`config.mk`:
```
export PLATFORM = ihp-sg13g2
export DESIGN_NAME = sram_access_mon
export DESIGN_NICKNAME = d
export VERILOG_FILES = /design/src/rtl/sram_access_mon.sv
export SDC_FILE = /design/constraint.sdc
export NUM_CORES = 1
export LEC_CHECK = 0
export ABC_AREA = 1
export BUFFER_PORTS_ARGS = -buffer_cell sg13g2_buf_2
export CAP_MARGIN = 5
export CELL_PAD_IN_SITES_DETAIL_PLACEMENT = 1
export CELL_PAD_IN_SITES_GLOBAL_PLACEMENT = 1
export CORE_MARGIN = 25
export CORE_UTILIZATION = 30
export CTS_CLUSTER_DIAMETER = 120
export CTS_CLUSTER_SIZE = 6
export DETAILED_ROUTE_END_ITERATION = 8
export PLACE_DENSITY = 0.59
export SYNTH_ARGS = -nofsm -noshare
export SYNTH_HDL_FRONTEND = slang
export SYNTH_SLANG_ARGS = --single-unit
```
`constraint.sdc`:
```
create_clock -name clk -period 2.2 [get_ports clk]
set_clock_uncertainty 0.15 [all_clocks]
set_input_delay 0.11 -clock clk [delete_from_list [all_inputs] [get_ports clk]]
set_output_delay 0.11 -clock clk [all_outputs]
set_load 0.05 [all_outputs]
```
`src/rtl/sram_access_mon.sv`:
```
// sram_access_mon: per-layer SRAM access statistics with a valid/ready report; SRAM_MON_UNINIT_CHK_EN builds the uninitialised-read bitmap
module sram_access_mon #(
  parameter int NUM_PORTS   = 2,
  parameter int ADDR_WIDTH  = 8,
  parameter int CNT_WIDTH   = 16,
  parameter int LAYER_WIDTH = 8
) (
  input  logic                            clk,
  input  logic                            rst,
  input  logic [NUM_PORTS-1:0]            en,
  input  logic [NUM_PORTS-1:0]            we,
  input  logic [NUM_PORTS*ADDR_WIDTH-1:0] addr,
  input  logic                            layer_done,
  output logic                            rpt_valid,
  input  logic                            rpt_ready,
  output logic [LAYER_WIDTH-1:0]          rpt_layer_idx,
  output logic [CNT_WIDTH-1:0]            rpt_rd_cnt,
  output logic [CNT_WIDTH-1:0]            rpt_wr_cnt,
  output logic [CNT_WIDTH-1:0]            rpt_uninit_cnt,
  output logic [CNT_WIDTH-1:0]            rpt_conflict_cnt,
  output logic                            err_uninit,
  output logic                            err_conflict,
  output logic                            rpt_overrun
);
  localparam int W = CNT_WIDTH + 4;
  localparam logic [CNT_WIDTH-1:0] MAX = '1;
  typedef enum logic {COUNT, REPORT} state_t;
  state_t state, state_nx;
  logic [NUM_PORTS-1:0] rd, wr;
  logic [ADDR_WIDTH-1:0] a [NUM_PORTS];
  logic [W-1:0] rd_inc, wr_inc;
  logic conflict, load, drop;
  logic [CNT_WIDTH-1:0] rd_cnt, wr_cnt, cf_cnt, rd_sum, wr_sum, cf_sum;
  logic [LAYER_WIDTH-1:0] layer_idx;

  function automatic logic [CNT_WIDTH-1:0] sat(input logic [CNT_WIDTH-1:0] c, input logic [W-1:0] i);
    logic [W-1:0] s;
    s = W'(c) + i;
    return (s > W'(MAX)) ? MAX : s[CNT_WIDTH-1:0];
  endfunction

  always_comb begin
    rd = en & ~we;
    wr = en & we;
    rd_inc = '0;
    wr_inc = '0;
    conflict = 1'b0;
    for (int p = 0; p < NUM_PORTS; p++) begin
      a[p] = addr[p*ADDR_WIDTH +: ADDR_WIDTH];
      rd_inc = rd_inc + W'(rd[p]);
      wr_inc = wr_inc + W'(wr[p]);
    end
    // one conflict per cycle regardless of how many addresses collide
    for (int p = 0; p < NUM_PORTS; p++)
      for (int q = p + 1; q < NUM_PORTS; q++)
        if (wr[p] && wr[q] && a[p] == a[q]) conflict = 1'b1;
  end

  assign rd_sum = sat(rd_cnt, rd_inc);
  assign wr_sum = sat(wr_cnt, wr_inc);
  assign cf_sum = sat(cf_cnt, W'(conflict));
  assign load = layer_done && (state == COUNT || rpt_ready);
  assign drop = layer_done && state == REPORT && !rpt_ready;
  assign rpt_valid = state == REPORT;

  always_comb begin
    state_nx = state;
    state_nx = (state == COUNT) ? (layer_done ? REPORT : COUNT)
                                : ((rpt_ready && !layer_done) ? COUNT : REPORT);
  end

  always_ff @(posedge clk or posedge rst) begin
    if (rst) begin
      state <= COUNT;
      rd_cnt <= '0;
      wr_cnt <= '0;
      cf_cnt <= '0;
      layer_idx <= '0;
      err_conflict <= 1'b0;
      rpt_overrun <= 1'b0;
      rpt_layer_idx <= '0;
      rpt_rd_cnt <= '0;
      rpt_wr_cnt <= '0;
      rpt_conflict_cnt <= '0;
    end else begin
      state <= state_nx;
      rd_cnt <= layer_done ? '0 : rd_sum;
      wr_cnt <= layer_done ? '0 : wr_sum;
      cf_cnt <= layer_done ? '0 : cf_sum;
      layer_idx <= layer_idx + LAYER_WIDTH'(layer_done);
      err_conflict <= conflict;
      if (drop) rpt_overrun <= 1'b1;
      if (load) begin
        rpt_layer_idx <= layer_idx;
        rpt_rd_cnt <= rd_sum;
        rpt_wr_cnt <= wr_sum;
        rpt_conflict_cnt <= cf_sum;
      end
    end
  end

`ifdef SRAM_MON_UNINIT_CHK_EN
  logic [2**ADDR_WIDTH-1:0] bm;
  logic [W-1:0] un_inc;
  logic [CNT_WIDTH-1:0] un_cnt, un_sum;

  // same-cycle writes do not initialise: lookup uses the registered bitmap
  always_comb begin
    un_inc = '0;
    for (int p = 0; p < NUM_PORTS; p++) un_inc = un_inc + W'(rd[p] & ~bm[a[p]]);
  end

  assign un_sum = sat(un_cnt, un_inc);

  always_ff @(posedge clk or posedge rst) begin
    if (rst) begin
      bm <= '0;
      un_cnt <= '0;
      rpt_uninit_cnt <= '0;
      err_uninit <= 1'b0;
    end else begin
      err_uninit <= |un_inc;
      un_cnt <= layer_done ? '0 : un_sum;
      if (load) rpt_uninit_cnt <= un_sum;
      if (layer_done) bm <= '0;
      else
        for (int p = 0; p < NUM_PORTS; p++)
          if (wr[p]) bm[a[p]] <= 1'b1;
    end
  end
`else
  assign rpt_uninit_cnt = '0;
  assign err_uninit = 1'b0;
`endif
endmodule

```
# Yosys cells after proc, flatten, opt, wreduce, memory -nomap -nowiden
# Cells that the tools add are included.
# totals
input_bits	24
out_inout_bits	76
ff_bits	115
# op_classes
add_sub_neg	6
n_lt_le_gt_ge	3
n_eq_ne	1
n_mux	10
n_reduce_logical	9
bitwise_logic	4
# ops
operator	n
two-way mux 16 bit	6
> comparator 17 x 16 -> 1 bit (second input constant)	3
adder 16 x 2 -> 17 bit	2
adder 16 x 1 -> 17 bit	1
adder 8 x 1 -> 8 bit	1
== test 8 bit	1
logical AND 1 bit	6
adder 1 x 1 -> 2 bit	2
AND 2 bit	2
two-way mux 1 bit	4
zero test 1 bit	2
inverter 2 bit	1
logical OR 1 bit	1
inverter 1 bit	1

# Depth between registers and ports, before layout
# Gate-level depths: netlist of the first run.
# depth
depth_word	8
ltp_mapped	24
ltp_nobuf	23

# Worst setup path after synthesis of the first run
# No wires, ideal clock.
# synth_path
kind	register to register
start	register wr_cnt[0]
end	register rpt_wr_cnt[0]
period_less_slack_ns	2.080
arrival_time_ns	1.808
n_path_buf	2
setup_ns	0.122
path_stages_with_launch	21
setup_slack_ns	0.120
cell_sequence	dfrbpq_1 > inv_1 > nor2_1 > a21oi_1 > nor2_2 > nand3_1 > nand2b_1 > nor2_2 > nand2_1 > nor2_1 > nand2_2 > nor2_2 > nand3_1 > nor2_2 > nand2_1 > nor2_1 > nand2_1 > buf_4 > buf_4 > nand3_1 > nor2b_1
# synth_via
elab_chain_len	3
# synth_lines
item	line	text
start: declaration	33	logic [CNT_WIDTH-1:0] rd_cnt, wr_cnt, cf_cnt, rd_sum, wr_sum, cf_sum;
start signal: assignment	88	wr_cnt <= layer_done ? '0 : wr_sum;
adder 16 x 2 -> 17 bit *	38	s = W'(c) + i;
> comparator 17 x 16 -> 1 bit	39	return (s > W'(MAX)) ? MAX : s[CNT_WIDTH-1:0];
two-way mux 16 bit *	39	
end signal: assignment	96	rpt_wr_cnt <= wr_sum;
end: declaration	18	output logic [CNT_WIDTH-1:0] rpt_wr_cnt,
# Every way passes the cells marked *; elsewhere a longest branch is shown, timed or not.
# A chain may end at the register's enable or synchronous reset.

# Worst setup path after layout of the first run
# layout_path
start	register wr_cnt[0]
end	register rpt_wr_cnt[2]
# Same word-level chain as after synthesis.

==> reports/qor.yml, run 1 <==
grt_pass1_vias: 4672
p_leak_nw: 1217
tightest_slew_ns: 0.2439
io_pins: 100
syn-cell-area_um2: 9682
timing.hold.ws_ns: 0.02348
final_area_um2: 12680
dp_hpwl_um: 15150
die_w_um: 229.6
drtIter0Drc: 148
cp_common_cell: "nor2_2"
status: "finished with violations"
cpPeakStageDelay_ns: 0.17
wl_per_cell_um: 25.47
root_buffer: "buf_8"
yosys_warnings: 1
period_share: 0.9286
dp.cells: 711
hold_viol_final: 0
worst_path_max_delay_cell: "dfrbpq_1"
setup_viol: 0
synth_ff_type: "dfrbpq_1"
clock_latency_ns: 0.38
slew_violations: 0
ys_seq_area_frac: 0.5819
regArea_um2: 5634
crit_required_ns: 2.29
grt_pass1_wl_um: 31100
r2r_start: "wr_cnt[0]"
slew_headroom: 0.9027
numCtsBuffers: 49
antenna_left: 0
synth_cells: 577
dr.pass1.iters: 4
place_area_um2: 10810
core-area_um2: 31810
violations: "max-fanout violations"
cts_buffer_depth: 3
h-tree-depth: 5
pre_cts_slack_ns: -0.1237
path_max_fanout: 8
overflow: 0
start_util: 0.3044
p_total_mw: 6.752
crit_start: "wr_cnt[0]"
core.rowCount: 47
clkTransAtPathRegs_ns: 0.02
stdcell_count: 794
wirelength_um: 20220
hp-class: "primary input to flip-flop"
fp.dieH_um: 229.6
vias: 4180
worstPathArrival_ns: 2.13
fill_cells: 2201
nNetsFinal: 807
grt_use_total: 0.05207
tns_ns: 0
ys_seq_elements: 115
timing.final.ws_setup_ns: 0.1572
crit_path_start_kind: "flip-flop"
portBuffers: 82
drive_gt1_frac: 0.2481
min_period_ns: 2.043
cts.sinks: 115
crit_type: "flip-flop to flip-flop"
critPathCaptureType: "flip-flop"
synth_cell_types: 28
post-route-util: 0.3986
antenna_cells: 0
max_freq_mhz: 489.5
powerDensity_nw_per_um2: 532.5
place.gp.congestion: 0.4863
area_growth_pct: 30.96
drv_fanout: 1
drv_cap: 0
cts_tree: "done"
antenna_found_initial: 0
cp_cell_sequence: "inv_1, nand2_1, a21oi_2, nor2_2, nand3_1, nand2b_2, nor2_2, nand2_2, nor2_2, nand2_2, nor2_2, nand3_1, nor2_2, nand2_2, nor2_2, nand2_2, buf_4, nand3_1, nor2b_1"
avgSynthCellArea_um2: 16.78
die-area_um2: 52740
num_tap_cells: 0
ir_drop_v: 0.01211
route.detailed.drc: 0
multiInputGateArea_um2: 3426
worstHoldStart: "en[0]"
viasPerCell: 5.264
grt_max_degree: 17
==> Yosys cell counts (2+ instances only) <==
| library cell | instances | area (um^2) |
|---|---|---|
| a21oi_1 | 42 | 381.0 |
| and2_1 | 11 | 99.79 |
| buf_1 | 32 | 232.2 |
| buf_2 | 2 | 18.14 |
| buf_4 | 5 | 72.58 |
| dfrbpq_1 | 115 | 5634 |
| inv_1 | 59 | 321.1 |
| mux2_1 | 4 | 72.58 |
| nand2_1 | 88 | 638.7 |
| nand2_2 | 18 | 196.0 |
| nand2b_1 | 6 | 54.43 |
| nand3_1 | 22 | 199.6 |
| nand4_1 | 5 | 54.43 |
| nor2_1 | 55 | 399.2 |
| nor2_2 | 11 | 119.8 |
| nor2b_1 | 19 | 172.4 |
| nor2b_2 | 3 | 38.10 |
| nor3_2 | 3 | 48.99 |
| o21ai_1 | 32 | 290.3 |
| xnor2_1 | 29 | 420.9 |
| xor2_1 | 9 | 130.6 |
==> worst paths after layout <==
path	end	slack [ns]	depth (start not counted)
max	rpt_wr_cnt[2]	0.16	19
min	wr_cnt[1]	0.02	6
max reg2reg	rpt_wr_cnt[2]	0.16	19
min reg2reg	layer_idx[0]	0.13	1
max in group asynchronous	wr_cnt[11]	1.48	4
min in group asynchronous	wr_cnt[7]	0.04	3
==> placed cells by master (no fill, tap or decap), drive strengths merged, types with 4 or more instances in the layout <==
cell type and instances:
nand4 5, and2 11, a21oi 42, inv 73, xnor2 29, mux2 4, nor2b 22, nor2 66
dfrbpq 115, buf 221, nand3 22, o21ai 32, nand2b 6, xor2 9, nand2 106, tielo 17
dlygate4sd3 7, nor3 4
==> sequential cells by signal, summed over array words and instances (netlist names), 8 cells and up <==
register,count
cf_cnt,16
rd_cnt,16
rpt_conflict_cnt,16
rpt_rd_cnt,16
rpt_wr_cnt,16
wr_cnt,16
layer_idx,8
rpt_layer_idx,8
==> logic make-up after synthesis <==
logic type,count (synthesis),share of synthesized area
and+or+nand+nor,243,0.2110
DFF,115,0.5819
buffers and inverters,100,0.07009
AOI/OAI and AO/OA,76,0.07177
xor gates and xnor gates,38,0.05697
muxes,4,0.007496
other,1,0.0007496
==> area by class of cell <==
cell class	count	share of cell area
clock buffers	49	0.1186
clock inverters	13	0.005581
inverters	60	0.02633
multi-input cells	361	0.2702
flip-flops and latches	115	0.4443
tie cells	17	0.009731
repair buffers	179	0.1252
==> power by group <==
| group | switching (mW) | internal [mW] | total, mW |
|---|---|---|---|
| combinational | 0.416 | 0.184 | 0.600 |
| sequential | 0.0630 | 3.07 | 3.13 |
| clock | 0.847 | 2.17 | 3.02 |
| total | 1.33 | 5.43 | 6.75 |
==> per-layer routing <==
layer   global-route usage  wire [um]  up-vias
Metal5                   0          0        -
Metal4                   0         10        0
Metal3             0.08059       8534        2
Metal2              0.1333      11680     1883
Metal1                   -          -     2295
==> what timing repair did <==
item | 4_1_cts | 5_1_grt
hold buffers | 7 | 0
pin swaps | 0 | 10
endpoints found under the setup margin | 25 | 85
setup buffers | 1 | 14
endpoints found under the hold margin | 15 | 0
resized for setup | 3 | 17
==> critical path: cells and delay by family, from the launching register on <==
family	cells	cell delay, ns
AOI/OAI and AO/OA	1	0.08
and+or+nand+nor	16	1.38
buffers and inverters	2	0.17
DFF	1	0.17
Power figures use the tool's default switching activity.
==> inputs of run 2 (changes only) <==
==> constraint.sdc (replaced) <==
create_clock -name clk -period 1.7 [get_ports clk]
set_clock_uncertainty 0.15 [all_clocks]
set_input_delay 0.085 -clock clk [delete_from_list [all_inputs] [get_ports clk]]
set_output_delay 0.085 -clock clk [all_outputs]
set_load 0.05 [all_outputs]
==> run 2 against run 1 <==
The flow finishes with violations (max-fanout violations, negative setup slack). Die area unchanged. Non-clock buffer count up 126. Largest power group unchanged. Final cell count up 16%. Critical endpoint is now rpt_rd_cnt[6].
==> reports/qor.yml, run 2 (synthesized netlist as in run 1, its figures left out) <==
status: "finished with violations"
violations: "max-fanout violations, negative setup slack"
combPwrFrac: 0.095
internal_power_mw: 7.056
die_w_um: 229.6
layout_commonest_cell: "buf_1"
grt_setup_unrepaired: "true"
vias: 4703
grt_max_degree: 17
dp_hpwl_um: 15680
viasPerCell: 5.112
wl_per_cell_um: 25.30
switching_power_mw: 1.768
worstPathArrival_ns: 2.15
fp.dieH_um: 229.6
cts.sinks: 115
drive_gt1_frac: 0.3087
slew_headroom: 0.8998
core.rowCount: 47
crit_path_start_kind: "flip-flop"
clkTransAtPathRegs_ns: 0.03
start_util: 0.3044
die-area_um2: 52740
cts_tree: "done"
cp_common_cell: "nand2_2"
crit_type: "flip-flop to flip-flop"
antenna_found_initial: 0
path_max_fanout: 5
portBuffers: 82
core-area_um2: 31810
dr.pass1.iters: 4
timing.hold.ws_ns: 0.02249
ir_drop_v: 0.006150
p_leak_nw: 1123
tns_ns: -21.01
antenna_cells: 0
drv_fanout: 1
num_tap_cells: 0
grt_pass1_wl_um: 36640
cts_buffer_depth: 3
area_growth_pct: 46.42
drtIter0Drc: 143
setup_viol: 96
seqPwrFrac: 0.459
use_metal4: 0.004355
timing.final.ws_setup_ns: -0.3685
cp_cell_sequence: "inv_2, nor2_2, a21oi_2, nor2_2, nand2_2, nor2b_2, nand2_2, nor2_2, nand2_2, nor2b_2, nand2_2, nor2_2, nand2_2, nor2b_2, nand2_2, nor2_2, nand2_2, inv_4, nand2_2, buf_8, o21ai_1, nand2_1, o21ai_1"
wirelength_um: 23280
final_cell_mix: "buf_1 (187), dfrbpq_1 (115), buf_2 (93)"
route.detailed.drc: 0
io_pins: 100
h-tree-depth: 5
drv_cap: 0
crit_required_ns: 1.78
numCtsBuffers: 49
gr-usage-metal2: 0.1626
max_freq_mhz: 483.4
cpPeakStageDelay_ns: 0.18
min_period_ns: 2.069
hold_viol_final: 0
overflow: 0
powerDensity_nw_per_um2: 622.5
swShare: 0.2003
place.gp.congestion: 0.5140
antenna_left: 0
root_buffer: "buf_8"
clock_latency_ns: 0.37
period_share: 1.217
nNetsFinal: 933
slew_violations: 0
hp-class: "primary input to flip-flop"
reg2reg_slack_ns: -0.37
worst_path_max_delay_cell: "dfrbpq_1"
critPathCaptureType: "flip-flop"
grt.busiest_layer: "Metal2"
tightest_slew_ns: 0.2512
grt_util_metal3: 0.08729
grt_use_total: 0.06136
grt_pass1_vias: 5320
clockPowerShare: 0.446
[run 2: cell count changes in the layout (fill, tap and decap cells not counted), sizes merged]
cell / change
dlygate4sd3: -1
buf: +127
[run 2: metrics by stage]
step,utilization,cells,area (um^2),setup slack (ns),power [mW]
finish,0.4457,920,14180,-0.3685,8.825
global route,0.4457,920,14180,-0.5770,9.146
global placement,0.3527,747,11220,-0.3310,4.858
floorplan,-,593,9907,-0.3429,4.620
CTS,0.4369,928,13900,-0.3322,8.886
detailed placement,0.3527,747,11220,-0.4170,4.875
[run 2: per-layer routing]
| layer | wire length (um) | vias to the layer above |
|---|---|---|
| Metal1 | - | 2560 |
| Metal2 | 13710 | 2090 |
| Metal3 | 9129 | 51 |
| Metal4 | 433 | 2 |
| Metal5 | 0 | - |
[run 2: final cells by class]
class / count / area (um^2)
multi-input combinational: 361 / 3698
tie: 17 / 123.4
fill: 2198 / 17630
sequential: 115 / 5634
clock inverter: 13 / 70.76
timing repair buffer: 305 / 2798
inverter: 60 / 348.4
clock buffer: 49 / 1504
[run 2: what timing repair did]
action,4_1_cts,5_1_grt
setup buffers,117,17
endpoints found under the setup margin,95,96
hold buffers,6,0
pin swaps,19,28
gates resized for setup,33,62
endpoints found under the hold margin,33,0
[run 2: path summary, 6_finish.rpt]
kind,startpoint,cells past startpoint,to
max,rd_cnt[0],23,rpt_rd_cnt[6]
min,en[1],5,rd_cnt[0]
max reg2reg,rd_cnt[0],23,rpt_rd_cnt[6]
min reg2reg,layer_idx[1],1,layer_idx[1]
max in group asynchronous,rst,5,rpt_rd_cnt[3]
min in group asynchronous,rst,4,wr_cnt[9]
[run 2: power groups by stage]
stage               combinational, mW  sequential (mW)  clock, mW
floorplan                       0.304             4.32          0
global placement                0.780             4.08          0
detailed placement              0.791             4.08          0
CTS                             0.840             4.06       3.99
global route                    0.913             4.07       4.16
finish                          0.836             4.05       3.94
[run 2: worst max-delay path, delay by kind of cell (launching register included)]
family | cells | cell delay [ns]
AND/OR/NAND/NOR | 17 | 1.23
flip-flops | 1 | 0.18
buffers and inverters | 3 | 0.19
AO/OA/AOI/OAI | 3 | 0.16
